--- src/rtl/keypad_emu_if.sv ---
// Key-request handshake and row/column scan signals of the 4x4 keypad emulator.
interface keypad_emu_if;
    logic       key_valid;
    logic [3:0] key_code;
    logic       key_ready;
    logic [3:0] cHigh;
    logic [3:0] rows;
    logic       contact;
    logic       done;

    modport master (
        output key_valid, key_code, cHigh,
        input  key_ready, rows, contact, done
    );

    modport slave (
        input  key_valid, key_code, cHigh,
        output key_ready, rows, contact, done
    );
endinterface

--- src/rtl/keypad_emu.sv ---
// 4x4 matrix keypad emulator: presses one commanded key with bounce, hold and release gap.
// Optional macro KEYEMU_BOUNCE_EN adds LFSR-driven contact chatter during the bounce phases.
module keypad_emu #(
    parameter int unsigned TICK_DIV     = 4,
    parameter int unsigned BOUNCE_TICKS = 3,
    parameter int unsigned HOLD_TICKS   = 5,
    parameter int unsigned GAP_TICKS    = 2
) (
    input  logic        clk,
    input  logic        reset,
    keypad_emu_if.slave kp
);
    localparam int unsigned DW = (TICK_DIV > 1) ? $clog2(TICK_DIV) : 1;
    localparam int unsigned TW = 16;

    typedef enum logic [2:0] {IDLE, BOUNCE_IN, HELD, BOUNCE_OUT, GAP} state_t;

    state_t          state_q, state_nx;
    logic [DW-1:0]   div_q, div_nx;
    logic [TW-1:0]   tcnt_q, tcnt_nx;
    logic [TW-1:0]   dur;
    logic [7:0]      lfsr_q, lfsr_nx;
    logic [3:0]      code_q, code_nx;
    logic            contact_q, contact_nx;
    logic            done_q, done_nx;
    logic            tick, accept, last, fb;
    logic [1:0]      krow, kcol;

    assign tick   = (div_q == DW'(TICK_DIV - 1));
    assign accept = kp.key_valid & kp.key_ready;
    assign fb     = lfsr_q[7] ^ lfsr_q[5] ^ lfsr_q[4] ^ lfsr_q[3];
    assign last   = tick & (tcnt_q == dur - TW'(1));

    always_comb begin
        unique case (state_q)
            BOUNCE_IN, BOUNCE_OUT: dur = TW'(BOUNCE_TICKS);
            HELD:                  dur = TW'(HOLD_TICKS);
            GAP:                   dur = TW'(GAP_TICKS);
            default:               dur = TW'(1);
        endcase
    end

    always_ff @(posedge clk) begin
        if (reset) begin
            state_q   <= IDLE;
            div_q     <= '0;
            tcnt_q    <= '0;
            lfsr_q    <= 8'hA5;
            code_q    <= '0;
            contact_q <= 1'b0;
            done_q    <= 1'b0;
        end else begin
            state_q   <= state_nx;
            div_q     <= div_nx;
            tcnt_q    <= tcnt_nx;
            lfsr_q    <= lfsr_nx;
            code_q    <= code_nx;
            contact_q <= contact_nx;
            done_q    <= done_nx;
        end
    end

    // Contact is registered and only moves on ticks, so in the clean build it rises on
    // HELD entry and falls on HELD exit; the bounce build chatters between those edges.
    always_comb begin
        state_nx   = state_q;
        div_nx     = tick ? '0 : div_q + 1'b1;
        lfsr_nx    = tick ? {lfsr_q[6:0], fb} : lfsr_q;
        tcnt_nx    = tick ? tcnt_q + 1'b1 : tcnt_q;
        code_nx    = code_q;
        contact_nx = contact_q;
        done_nx    = 1'b0;
        unique case (state_q)
            IDLE: begin
                contact_nx = 1'b0;
                tcnt_nx    = '0;
                if (accept) begin
                    code_nx  = kp.key_code;
                    div_nx   = '0;
                    state_nx = BOUNCE_IN;
                end
            end
            BOUNCE_IN: begin
`ifdef KEYEMU_BOUNCE_EN
                if (tick) contact_nx = lfsr_q[0];
`else
                contact_nx = 1'b0;
`endif
                if (last) begin
                    contact_nx = 1'b1;
                    tcnt_nx    = '0;
                    state_nx   = HELD;
                end
            end
            HELD: begin
                contact_nx = 1'b1;
                if (last) begin
`ifdef KEYEMU_BOUNCE_EN
                    contact_nx = 1'b1;
`else
                    contact_nx = 1'b0;
`endif
                    tcnt_nx  = '0;
                    state_nx = BOUNCE_OUT;
                end
            end
            BOUNCE_OUT: begin
`ifdef KEYEMU_BOUNCE_EN
                if (tick) contact_nx = lfsr_q[0];
`else
                contact_nx = 1'b0;
`endif
                if (last) begin
                    contact_nx = 1'b0;
                    tcnt_nx    = '0;
                    state_nx   = GAP;
                end
            end
            GAP: begin
                contact_nx = 1'b0;
                if (last) begin
                    done_nx  = 1'b1;
                    tcnt_nx  = '0;
                    state_nx = IDLE;
                end
            end
            default: state_nx = IDLE;
        endcase
    end

    always_comb begin
        unique case (code_q)
            4'h1:    {krow, kcol} = 4'b00_00;
            4'h2:    {krow, kcol} = 4'b00_01;
            4'h3:    {krow, kcol} = 4'b00_10;
            4'hA:    {krow, kcol} = 4'b00_11;
            4'h4:    {krow, kcol} = 4'b01_00;
            4'h5:    {krow, kcol} = 4'b01_01;
            4'h6:    {krow, kcol} = 4'b01_10;
            4'hB:    {krow, kcol} = 4'b01_11;
            4'h7:    {krow, kcol} = 4'b10_00;
            4'h8:    {krow, kcol} = 4'b10_01;
            4'h9:    {krow, kcol} = 4'b10_10;
            4'hC:    {krow, kcol} = 4'b10_11;
            4'hE:    {krow, kcol} = 4'b11_00;
            4'h0:    {krow, kcol} = 4'b11_01;
            4'hF:    {krow, kcol} = 4'b11_10;
            default: {krow, kcol} = 4'b11_11;
        endcase
    end

    // Row return is combinational from the column drive, like a physical switch.
    assign kp.rows      = (4'b0001 << krow) & {4{contact_q & kp.cHigh[kcol]}};
    assign kp.key_ready = (state_q == IDLE) & ~reset;
    assign kp.contact   = contact_q;
    assign kp.done      = done_q;
endmodule

--- src/flat_wrapper.sv ---
// flat-port wrapper written by rule: the top's interface ports become plain ports
module keypad_emu_flat 
#(
    parameter int unsigned TICK_DIV     = 4,
    parameter int unsigned BOUNCE_TICKS = 3,
    parameter int unsigned HOLD_TICKS   = 5,
    parameter int unsigned GAP_TICKS    = 2
)
  (clk, reset, kp_key_valid, kp_key_code, kp_cHigh, kp_key_ready, kp_rows, kp_contact, kp_done);
  keypad_emu_if kp_i ();
  input  logic clk;
  input  logic reset;
  input wire logic [$bits(kp_i.key_valid)-1:0] kp_key_valid;
  input wire logic [$bits(kp_i.key_code)-1:0] kp_key_code;
  input wire logic [$bits(kp_i.cHigh)-1:0] kp_cHigh;
  output wire logic [$bits(kp_i.key_ready)-1:0] kp_key_ready;
  output wire logic [$bits(kp_i.rows)-1:0] kp_rows;
  output wire logic [$bits(kp_i.contact)-1:0] kp_contact;
  output wire logic [$bits(kp_i.done)-1:0] kp_done;
  assign kp_i.key_valid = kp_key_valid;
  assign kp_i.key_code = kp_key_code;
  assign kp_i.cHigh = kp_cHigh;
  assign kp_key_ready = kp_i.key_ready;
  assign kp_rows = kp_i.rows;
  assign kp_contact = kp_i.contact;
  assign kp_done = kp_i.done;
  keypad_emu #(.TICK_DIV(TICK_DIV), .BOUNCE_TICKS(BOUNCE_TICKS), .HOLD_TICKS(HOLD_TICKS), .GAP_TICKS(GAP_TICKS)) u_core (.clk(clk), .reset(reset), .kp(kp_i));
endmodule
--- config.mk ---
export PLATFORM = asap7
export DESIGN_NAME = keypad_emu_flat
export DESIGN_NICKNAME = d
export VERILOG_FILES = /design/src/rtl/keypad_emu_if.sv /design/src/rtl/keypad_emu.sv /design/src/flat_wrapper.sv
export SDC_FILE = /design/constraint.sdc
export NUM_CORES = 1
export LEC_CHECK = 0
export BUFFER_PORTS_ARGS = -buffer_cell BUFx2_ASAP7_75t_R
export CAP_MARGIN = 20
export CORE_MARGIN = 1
export CORE_UTILIZATION = 45
export CORNER = TC
export CTS_CLUSTER_SIZE = 14
export DETAILED_ROUTE_END_ITERATION = 8
export GPL_TIMING_DRIVEN = 0
export PLACE_DENSITY = 0.64
export SLEW_MARGIN = 20
export SYNTH_ARGS = -nofsm -noshare
export SYNTH_HDL_FRONTEND = slang
export SYNTH_SLANG_ARGS = --single-unit
--- constraint.sdc ---
# times in ps, capacitances in fF
create_clock -name clk -period 545 [get_ports clk]
set_input_delay 81.75 -clock clk [delete_from_list [all_inputs] [get_ports clk]]
set_output_delay 81.75 -clock clk [all_outputs]
set_load 3 [all_outputs]
==> flow_results.org, run 1 <==
** Run status
- The run finished with clean final reports.

** Die
- Row generation in the floorplan step produced 26 rows.
- The initial utilization of the core area, before any placement, comes to 0.468.
- Total die area :: 85.9 um^2
- Die Span Y :: 9.27 um
- Width of the chip :: 9.27 um
- Ports :: 18
- Core Area :: 50.8 um^2

** Power and ir drop
- Power share of the clock group :: 0.308
- The analysis attributes to net switching a power of 36.8 uW.
- VDD IR max :: 0.958 mV
- For this design the ratio of total power to cell area is 5080 mW/mm^2.
- After layout, the design draws a total of 138 uW.
- Internal Pwr Total :: 101 uW
- Sw Ratio :: 0.266
- Comb pwr share :: 0.164
- The share of total power dissipated in sequential elements is 0.528.
- For this design the static power due to leakage is 0.0235 uW.

** Finish
- In the final design database the tool counted 216 nets.
- The area growth from synthesis to layout is 14.3%.
- Commonest non-fill, non-tap cell in the layout :: DFFHQNx1_ASAP7_75t_R
- Of the cells placed in the final design, the portion with a size suffix greater than 1 is 0.306.
- 0 antenna diodes ended up in the layout.
- Commonest cells after routing, fill and taps aside :: DFFHQNx1_ASAP7_75t_R (31), BUFx2_ASAP7_75t_R (28), INVx1_ASAP7_75t_R (21)

** CTS
- Counting the buffers created by CTS gives 5.
- Root buf cell :: BUFx2_ASAP7_75t_R
- Number of buffers added for setup after CTS :: 0
- Counting every sink on the clock net gives 31.
- Clock-pin slew was measured on the worst setup and hold paths at 28 ps.
- Skew-Pair Late Insertion Delay :: 50 ps
- Number of gates given a new drive strength after cts :: 0
- TritonCTS built the clock tree.
- Hold repair after CTS inserted 0 buffers.
- H-tree depth :: 2
- No sink is reached through more buffers than the 2 on the longest clock path.

** Synthesis
- Portion of the post-synthesis area used by sequential elements :: 0.380
- For this run, the number of Yosys warnings is 1.
- Synthesis produced 182 cells.
- Of the post-synthesis cell area, the dominant cell type holds 0.380.
- When the netlist entered floorplanning its net count stood at 193.
- Predominant post-synthesis flop cell :: DFFHQNx1_ASAP7_75t_R
- Async S/R FF share, synth :: 0
- In this run the mean area of a mapped cell was 0.131 um^2.
- Counting distinct cell types in the post-synthesis netlist gives 32.
- In this run the cell area of the synthesized design comes to 23.8 um^2.
- Of all cell types, the one taking the most synthesized area is DFFHQNx1_ASAP7_75t_R.
- Cells taking the most area after synthesis :: DFFHQNx1_ASAP7_75t_R (38%), AND3x1_ASAP7_75t_R (6.6%), AND4x1_ASAP7_75t_R (5.6%)
- Synthesized flop and latch total :: 31

** Timing
- Time the final worst path needs with I/O delays and setup :: 356 ps
- For the pin with the worst max-slew slack, the measured transition is 58.5 ps.
- Setup repair after global routing left no endpoint under its margin.
- Worst-case clock skew :: 4.06 ps
- In this run the tightest slew margin relative to its limit is 0.817.
- The number of hold-slack violations in the final timing report was 0.
- Highest achievable clock rate :: 2.81 GHz
- Setup total negative slack on the finished layout was measured at 0 ps.
- Max-slew violation total from the final report :: 0
- Finish-stage setup viols :: 0
- In the finished design, the share of the clock period the worst path needs comes to 0.654.

** GRT
- The via count of the first global-routing pass came to 1,661.
- The first global-routing pass estimated 714 um of wire.
- For this run, the total global-route usage over all layers was measured as 0.0635.
- Total grt overflow :: 0
- Maximum number of pins on one net before global-route repair :: 11

** Placement
- The wire-length estimate of the detail-placed layout is 315 um.
- Routability-driven placement congestion ratio :: 0.518
- In this run the tool buffered the top-level ports with 16 buffer cells.

** Setup path
- At the worst endpoint, the arrival time is 395 ps.
- Largest fanout on the critical path :: 6
- CP Launch Type :: flip-flop
- Crit end category :: flip-flop
- Kind of critical path :: flip-flop to flip-flop
- At the worst endpoint, the required time is 583 ps.
- For flop-to-flop paths, the worst setup slack is 189 ps.

** Flow run
- Max-cap violation count :: 0

** Drt
- After detailed routing, the average wire length per cell comes to 1.62 um.
- In this run, the number of DRC markers left after iteration 0 of detailed routing was 28.
- Dividing the detail-routed via count by the number of cells gives 6.63.
- For this run, design rule violations remaining after detail routing come to 0.
- Count of antenna-violating nets left after detailed routing :: 0
- TritonRoute pass-1 iters :: 4
- Summed over all layers, the routed wires come to 417 um.
- Count of vias placed by the detailed router :: 1,710

** Min path
- The min-delay analysis places its worst path in the category primary input to flip-flop.
[cell usage after synthesis, types with 4 or more instances]
cell	instances
DFFHQNx1_ASAP7_75t_R	31
OAI21x1_ASAP7_75t_R	7
NAND2x1_ASAP7_75t_R	9
OA211x2_ASAP7_75t_R	4
AO21x1_ASAP7_75t_R	7
BUFx2_ASAP7_75t_R	5
OR2x2_ASAP7_75t_R	4
NOR2x1_ASAP7_75t_R	8
INVx1_ASAP7_75t_R	21
OA21x2_ASAP7_75t_R	6
XOR2x2_ASAP7_75t_R	7
AND3x1_ASAP7_75t_R	18
OR3x1_ASAP7_75t_R	8
OR4x1_ASAP7_75t_R	5
AND4x1_ASAP7_75t_R	13
[per-stage QoR]
stage	util	instance area [um^2]	setup slack, ps	std cells	hold WS (ps)
global placement	0.521	26.4	191	250	68.1
CTS	0.535	27.2	189	258	57.1
detailed placement	0.521	26.4	189	250	68.5
floorplan	-	23.8	206	182	66.0
global route	0.535	27.2	179	258	55.0
finish	0.535	27.2	189	258	57.5
[layout make-up]
type	instances	area [um^2]
Timing Repair Buffer	16	1.17
Clock buffer	8	0.714
Inverter	22	0.977
Fill cell	268	23.6
Buffer	8	0.627
Multi-Input combinational cell	121	13.1
Tap cell	52	1.52
Sequential cell	31	9.04
[cells by family (layout without fill, tap and decap cells)]
logic type      Yosys count  in the layout  synth area share
flops                    31             31             0.380
fa+ha+maj                 1              1           0.00552
compound gates           34             34             0.172
simple gates             77             77             0.314
xor+xnor                  9              9            0.0607
buf+inv                  30             54            0.0675
[metal layers]
metal / wire length, um / vias to the layer above / global-route usage / share of wire
M7: 0 / - / 0 / 0
M6: 0 / 0 / 0 / 0
M5: 16 / 0 / 0.0281 / 0.038
M4: 30 / 17 / 0.0189 / 0.072
M3: 215 / 82 / 0.133 / 0.52
M2: 154 / 915 / 0.128 / 0.37
M1: - / 696 / - / -
[final timing paths]
check,startpoint,to,cells past startpoint
setup / recovery,u_core.tcnt_q[2],u_core.tcnt_q[15],6
hold reg to reg,u_core.div_q[0],u_core.div_q[0],1
setup reg to reg,u_core.tcnt_q[2],u_core.tcnt_q[15],6
hold / removal,reset,u_core.state_q[2],2
[state kept, by name, indices dropped and copies added, names as in the netlist]
register,count
u_core.code_q,4
u_core.div_q,2
u_core.kcol,2
u_core.kp.contact,1
u_core.kp.done,1
u_core.krow,2
u_core.state_q,3
u_core.tcnt_q,16
[power groups by stage]
stage | sequential, uW | clock [uW] | combinational (uW)
3_5_place_dp | 75.8 | 0 | 22.6
6_report | 72.9 | 42.5 | 22.7
5_1_grt | 73.0 | 45.4 | 23.9
3_3_place_gp | 75.7 | 0 | 22.3
2_1_floorplan | 75.6 | 0 | 18.9
4_1_cts | 72.9 | 43.2 | 22.7
[critical path: stages, from the launching register on]
cell and delay (ps):
DFFHQNx1_ASAP7_75t_R 73, OR5x1_ASAP7_75t_R 66, OR4x1_ASAP7_75t_R 57, OR3x1_ASAP7_75t_R 47
OR3x1_ASAP7_75t_R 38, XOR2x2_ASAP7_75t_R 36, AND3x2_ASAP7_75t_R 27
No activity file was read; power rests on OpenSTA's default activity.
==> run 2: changes to the inputs <==
ABC_AREA = 1   (was unset)
PLACE_DENSITY = 0.66   (was 0.64)
clock period = 290 ps   (was 545 ps; I/O delays follow)
==> run 2 against run 1 <==
Effect of this change:
- clock power rose to 2.6 times the previous value
- synthesized cell count up 39%
- final cell count up 38%
- largest cell class unchanged
==> flow_results.org, run 2 <==
** Run status
- The run finished with clean final reports.

** Die
- Core Area :: 66.5 um^2
- Width of the chip :: 10.2 um
- In this run the count of I/O pins placed on the die edge is 18.
- The initial utilization of the core area, before any placement, comes to 0.460.
- Row count :: 30
- Die Span Y :: 10.2 um
- Total die area :: 105 um^2

** Synthesis
- The commonest cells after synthesis are INVx1_ASAP7_75t_R (37), NOR2x1_ASAP7_75t_R (37), NAND2x1_ASAP7_75t_R (32).
- After synthesis, the netlist uses 31 different library cells.
- Each instance of the synthesized netlist takes up on average 0.121 um^2.
- Counting flops and latches in the post-synthesis netlist gives 31.
- The mapped netlist covers 30.6 um^2.
- Yosys warns :: 1
- DFFHQNx1_ASAP7_75t_R takes more of the synthesized area than any other cell.
- In the synthesized netlist the async set-or-reset flop fraction comes to 0.
- Portion of the post-synthesis area used by sequential elements :: 0.295
- Predominant post-synthesis flop cell :: DFFHQNx1_ASAP7_75t_R
- Synthesis handed over a netlist of 253 instances.
- The number of nets handed over by synthesis was 264.
- Of the post-synthesis cell area, the dominant cell type holds 0.295.
- Yosys attributes the largest share of cell area to DFFHQNx1_ASAP7_75t_R (30%), NOR2x1_ASAP7_75t_R (11%), NAND2x1_ASAP7_75t_R (9.1%).

** Timing
- Setup repair after global routing could not meet its margin everywhere.
- Number of hold-slack violations in the final timing report :: 0
- Setup violations remaining at the end of the flow were counted as 0.
- Highest achievable clock rate :: 3.45 GHz
- Worst-case clock skew :: 4.65 ps
- Slew HR :: 0.813
- Counting I/O delays and the setup requirement, the final critical path takes 290 ps.
- Final setup TNS :: 0 ps
- Final cycle utilization of the critical path :: 1.00
- At the pin with the least slew margin, the transition time is 60.0 ps.
- Max-slew violation total from the final report :: 0

** Drt
- The final layout contains routed wiring with a total length of 487 um.
- After detailed routing, the average wire length per cell comes to 1.36 um.
- Count of vias placed by the detailed router :: 2,028
- Post-route DRC :: 0
- DR iter-0 viols :: 42
- The detail route stage leaves a number of antenna-violating nets equal to 0.
- Vias per inst :: 5.68
- The first TritonRoute pass finished after 2 iterations.

** Power and ir drop
- Lkg Pwr :: 0.0363 uW
- Comb pwr share :: 0.456
- Sw Ratio :: 0.381
- For this design the ratio of total power to cell area is 13,700 mW/mm^2.
- Internal Pwr Total :: 314 uW
- Net Switching :: 193 uW
- Of the total power, registers draw 0.326.
- Power share of the clock group :: 0.218
- IR analysis of the VDD net gives a maximum drop of 3.44 mV.

** Flow run
- Max-cap violation count :: 0

** CTS
- In this run the clock root is driven by a BUFx2_ASAP7_75t_R.
- The clock passes through at most 2 buffers.
- TritonCTS built the clock tree.
- For this design, the sink count on the clock tree is 31.
- H-tree depth :: 2
- Total CTS buffers :: 5
- At the later pin of the worst-skew pair, clock insertion delay measures 52 ps.
- After clock tree synthesis, the clock-pin slew on the worst setup and hold paths is 31 ps.
- In this run, post-CTS hold repair placed 0 buffers.

** Min path
- Type of the worst min-delay path :: primary input to flip-flop
- Counting instances, the worst hold path has a depth of 2.

** Finish
- Relative to the synthesized area, the layout overhead comes to 21.0%.
- Commonest cells after routing, fill and taps aside :: NOR2x1_ASAP7_75t_R (36), INVx1_ASAP7_75t_R (31), DFFHQNx1_ASAP7_75t_R (29)
- Commonest non-fill, non-tap cell in the layout :: NOR2x1_ASAP7_75t_R
- Of the cells placed in the final design, the portion with a size suffix greater than 1 is 0.370.
- Most flop-heavy register :: u_core.tcnt_q
- Final-layout fill cell count :: 337
- Number of flip-flops in the largest register :: 16
- The repair_antennas step left the layout with diodes totalling 0.
- The largest registers in the layout are u_core.tcnt_q x16, u_core.code_q x4, u_core.state_q x3.
- Post-Route Utilization :: 0.557
- Post-layout net count :: 307

** Setup path
- CP Launch Type :: flip-flop
- The critical path is of the flip-flop to output pin type.
- The cell that appears most often on the critical path is OA21x2_ASAP7_75t_R.
- Maximum cell stage delay along the critical path :: 62 ps
- The critical path goes through INVx1 -> OA21x2 -> OA21x2 -> OA21x2 -> AND3x1 -> BUFx3.
- Slowest cell on crit path :: DFFHQNx1_ASAP7_75t_R
- Counting cells, the worst reg-to-reg path comes to 10.
- Across all register-to-register paths, the minimum setup slack is 3 ps.
- For the worst setup path, the data arrival time is 246 ps.
- Critical Path RT :: 247 ps
- The worst setup path is captured at an output pin.
- Along the worst path, the maximum fanout reaches 4.

** GRT
- Entering global routing, the biggest net connects 11 pins.
- The via count of the first global-routing pass is 2,028.
- Overall routing resource usage :: 0.0637
- For this run the aggregate overflow at the end of global routing stands at 0.
- The first global-routing pass estimated 855 um of wire.

** Placement
- IO Port Bufs :: 15
- The congestion estimate from routability-driven global placement came to 0.536.
- Once detailed placement completed, the half-perimeter wirelength came to 363 um.
-- run 2: cell count changes after synthesis, sizes merged, moves of 7 or more --
cell / delta
NOR2: +34
NAND2: +27
INV: +18
AND4: -11
AND3: -10
AND2: +9
AOI21: +9
NAND3: +7
OAI21: +7
-- run 2: cells by family (layout without fill, tap and decap cells) --
family                    after synthesis  count (layout)  share of synthesized area
buffers and inverters                  45              89                     0.0805
xor gates and xnor gates               10              10                     0.0524
AOI/OAI and AO/OA                      47              47                      0.180
and+or+nand+nor                       120             120                      0.392
DFF                                    31              31                      0.295
-- run 2: area by class of cell --
cell class,instances,area (um^2),share of cell area
multi-input cells,177,19.4,0.524
flip-flops and latches,31,9.07,0.245
repair buffers,36,3.22,0.0870
inverters,40,1.98,0.0536
well taps,60,1.75,0.0473
clock buffers,8,1.04,0.0280
plain buffers,5,0.569,0.0154
-- run 2: path summary, 6_finish.rpt --
check,from,endpoint
max,u_core.kcol[0],kp_rows[1]
min,reset,u_core.state_q[0]
max reg2reg,u_core.state_q[0],u_core.tcnt_q[11]
min reg2reg,u_core.div_q[1],u_core.div_q[1]
-- run 2: what timing repair did --
action,4_1_cts,5_1_grt
pin swaps,10,10
endpoints found under the setup margin,24,20
gates resized for setup,10,6
setup buffers,15,6
-- run 2: metrics by stage --
step	hold WS, ps	worst slack, ps	cells	area [um^2]	total power [uW]
after floorplan	56.3	-12.6	253	30.7	338
after global placement	58.5	-33.7	328	33.5	357
after detailed placement	59.1	-34.5	328	33.5	357
after CTS	2.30	-2.25	351	36.4	500
after global routing	1.24	-11.6	357	37.0	524
final	2.72	0.123	357	37.0	507
-- run 2: layer usage --
layer | wire length [um] | up-vias | part of all wire | GRT usage
M7 | 0 | - | 0 | 0
M5 | 13 | 0 | 0.027 | 0.0209
M1 | - | 884 | - | -
M4 | 27 | 13 | 0.055 | 0.0208
M6 | 0 | 0 | 0 | 0
M3 | 235 | 55 | 0.48 | 0.124
M2 | 209 | 1076 | 0.43 | 0.144
-- run 2: worst max-delay path: cells and delay by family (launching register included) --
family | cells | cell delay [ps]
simple gates | 1 | 26
flops | 1 | 62
compound gates | 3 | 69
buf+inv | 2 | 38
-- run 2: power by group through the flow --
| stage | clock network, uW | registers, uW | logic [uW] |
|---|---|---|---|
| 2_1_floorplan | 0 | 171 | 166 |
| 6_report | 111 | 165 | 231 |
| 3_5_place_dp | 0 | 173 | 185 |
| 5_1_grt | 115 | 166 | 242 |
| 4_1_cts | 112 | 165 | 223 |
| 3_3_place_gp | 0 | 173 | 184 |
==> run 3: changes to the inputs <==
HOLD_SLACK_MARGIN = 12.0   (was unset)
==> run 3 against run 2 <==
Effect of this change:
- global-route usage about the same
- final cell count up 0.28%
- flip-flop and latch count unchanged
- first-iteration DRC count unchanged
- power about the same
- count of clock-buffer cells in the layout unchanged
- largest cell class unchanged
==> flow_results.org, run 3 (synthesis gave the netlist of run 2 again) <==
** Run status
- Status :: finished clean

** Placement
- Final HPWL DP :: 363 um
- Placed Instance Area :: 33.5 um^2
- Input and output buffers added on the ports amount to 15.
- Routability-driven placement congestion ratio :: 0.536

** Timing
- Highest achievable clock rate :: 3.45 GHz
- Number of hold-slack violations in the final timing report :: 0
- Final setup TNS :: 0 ps
- Unrepaired setup endpoints after global routing :: true
- Measured against its own limit, the worst slew margin works out to 0.813.
- Worst slew pin tran :: 60.0 ps
- Of the available clock period, the critical path in the final layout requires 1.00.
- The clock arrives with 4.65 ps of skew.
- Time the final worst path needs with I/O delays and setup :: 290 ps
- The total count of max-transition violations in the final report came to 0.
- Finish-stage setup viols :: 0

** Power and ir drop
- Power share of the clock group :: 0.218
- Sw Ratio :: 0.380
- VDD IR max :: 3.45 mV
- Final Power :: 507 uW
- Power density of the placed cells :: 13,700 mW/mm^2
- Cell internal power was estimated by the tool at 314 uW.
- Comb pwr share :: 0.457
- Net Switching :: 193 uW
- For this design the static power due to leakage is 0.0364 uW.
- Sequential power share :: 0.326

** Finish
- At the end of the flow the core is filled with cells to 0.558.
- The register with the most flip-flops in the layout has 16 of them.
- Most flop-heavy register :: u_core.tcnt_q
- Leaving out fill and tap cells, the most frequent cell in the layout is NOR2x1_ASAP7_75t_R.
- Share of post-route cells with drive strength above 1 :: 0.372
- After routing the design area is 37.1 um^2.
- In the final layout, the registers with the most flip-flops are u_core.tcnt_q x16, u_core.code_q x4, u_core.state_q x3.
- P&R area growth vs syn :: 21.2%
- Post-layout net count :: 308
- In the layout the commonest cells are NOR2x1_ASAP7_75t_R (36), INVx1_ASAP7_75t_R (31), DFFHQNx1_ASAP7_75t_R (29).
- The repair_antennas step left the layout with diodes totalling 0.
- Final-layout fill cell count :: 338

** Setup path
- Cell Chain, Critical Path :: INVx1 -> OA21x2 -> OA21x2 -> OA21x2 -> AND3x1 -> BUFx3
- Data arrives at the worst endpoint at 246 ps.
- Crit end category :: output pin
- Counting stages on the worst path, the most repeated cell is OA21x2_ASAP7_75t_R.
- Slowest cell on crit path :: DFFHQNx1_ASAP7_75t_R
- Of all nets on the critical path, the largest fanout is 4.
- Maximum cell stage delay along the critical path :: 62 ps
- The worst setup path is launched from a flip-flop.
- Kind of critical path :: flip-flop to output pin
- For the worst setup path, the data required time is 247 ps.

** Drt
- Dividing the detail-routed wire length by the instance count gives 1.36 um.
- In the routed layout, each cell is associated on average with a via count of 5.68.
- DR iter-0 viols :: 42
- Count of antenna-violating nets left after detailed routing :: 0
- Count of vias placed by the detailed router :: 2,035
- Post-detailed-routing wire length :: 487 um
- For this run, design rule violations remaining after detail routing come to 0.
- The first detailed-routing pass ran for 4 iterations.

** CTS
- The H-tree was split into 2 levels.
- TritonCTS clock tree :: done
- Sink count of the clock tree :: 31
- For the worst-skew pair, the clock arrives at the later sink with an insertion delay of 52 ps.
- Clock tree synthesis selected as its root buffer the cell BUFx2_ASAP7_75t_R.
- Clk pin slew, worst setup/hold paths :: 30 ps
- No sink is reached through more buffers than the 2 on the longest clock path.
- Clock tree synthesis inserted a total of 5 buffers.

** GRT
- The via count of the first global-routing pass came to 2,034.
- For this run, the total global-route usage over all layers was measured as 0.0638.
- Summed over all layers, the global routing overflow is 0.
- The first global-routing pass estimated 856 um of wire.
- Entering global routing, the biggest net connects 11 pins.

** Die
- Row count :: 30
- Die Span Y :: 10.2 um
- The core region is 66.5 um^2.
- For this design the top-level I/O count stands at 18.
- Total die area :: 105 um^2
- Width of the chip :: 10.2 um
- For this configuration, the core starts out at a cell density of 0.460.

** Min path
- Type of the worst min-delay path :: primary input to flip-flop

** Flow run
- Across the run, the number of max-cap violations was 0.
run 3: cell types whose count changed in the layout (fill, tap and decap cells not counted), sizes merged:
| cell | previous run | this run |
|---|---|---|
| BUF | 49 | 50 |
run 3: final cells by class:
class                   instances  area [um^2]  area share
flip-flops and latches         31         9.07       0.244
repair buffers                 37         3.30      0.0888
clock buffers                   8         1.04      0.0279
multi-input cells             177         19.4       0.523
well taps                      60         1.75      0.0472
inverters                      40         1.98      0.0535
plain buffers                   5        0.569      0.0153
run 3: power by group through the flow:
| stage | clock, uW | sequential, uW | combinational, uW |
|---|---|---|---|
| global route | 115 | 166 | 242 |
| detailed placement | 0 | 173 | 185 |
| CTS | 112 | 165 | 223 |
| floorplan | 0 | 171 | 166 |
| global placement | 0 | 173 | 184 |
| finish | 110 | 165 | 232 |
run 3: critical path, delay by kind of cell (launching register included):
kind | cells | cell delay [ps]
AO/OA/AOI/OAI | 3 | 69
flip-flops | 1 | 62
buffers and inverters | 2 | 38
AND/OR/NAND/NOR | 1 | 26
run 3: timing repair:
action,4_1_cts,5_1_grt
gates cloned,0,0
gates resized for setup,10,6
setup endpoints to repair,24,20
setup buffers,15,6
hold endpoints to repair,3,0
pin swaps,10,10
hold buffers,1,0
run 3: path summary, 6_finish.rpt:
kind	start	endpoint	slack (ps)	depth (start not counted)
min	reset	u_core.state_q[0]	19	3
min reg2reg	u_core.div_q[1]	u_core.div_q[1]	70	2
max	u_core.kcol[0]	kp_rows[1]	0.1	6
max reg2reg	u_core.state_q[0]	u_core.tcnt_q[11]	3	10
run 3: metal layers:
| layer | share of wire | up-vias | GRT usage | wire length (um) |
|---|---|---|---|---|
| M3 | 0.48 | 54 | 0.124 | 235 |
| M4 | 0.053 | 15 | 0.0208 | 26 |
| M7 | 0 | - | 0 | 0 |
| M6 | 0 | 0 | 0 | 0 |
| M5 | 0.029 | 0 | 0.0217 | 14 |
| M2 | 0.43 | 1080 | 0.144 | 210 |
| M1 | - | 886 | - | - |
run 3: metrics by stage:
step           hold WS [ps]  setup WS, ps  cells
3_3_place_gp           58.5         -33.7    328
6_report               19.5         0.120    358
3_5_place_dp           59.1         -34.5    328
5_1_grt                18.4         -11.6    358
4_1_cts                18.8         -2.25    352
2_1_floorplan          56.3         -12.6    253
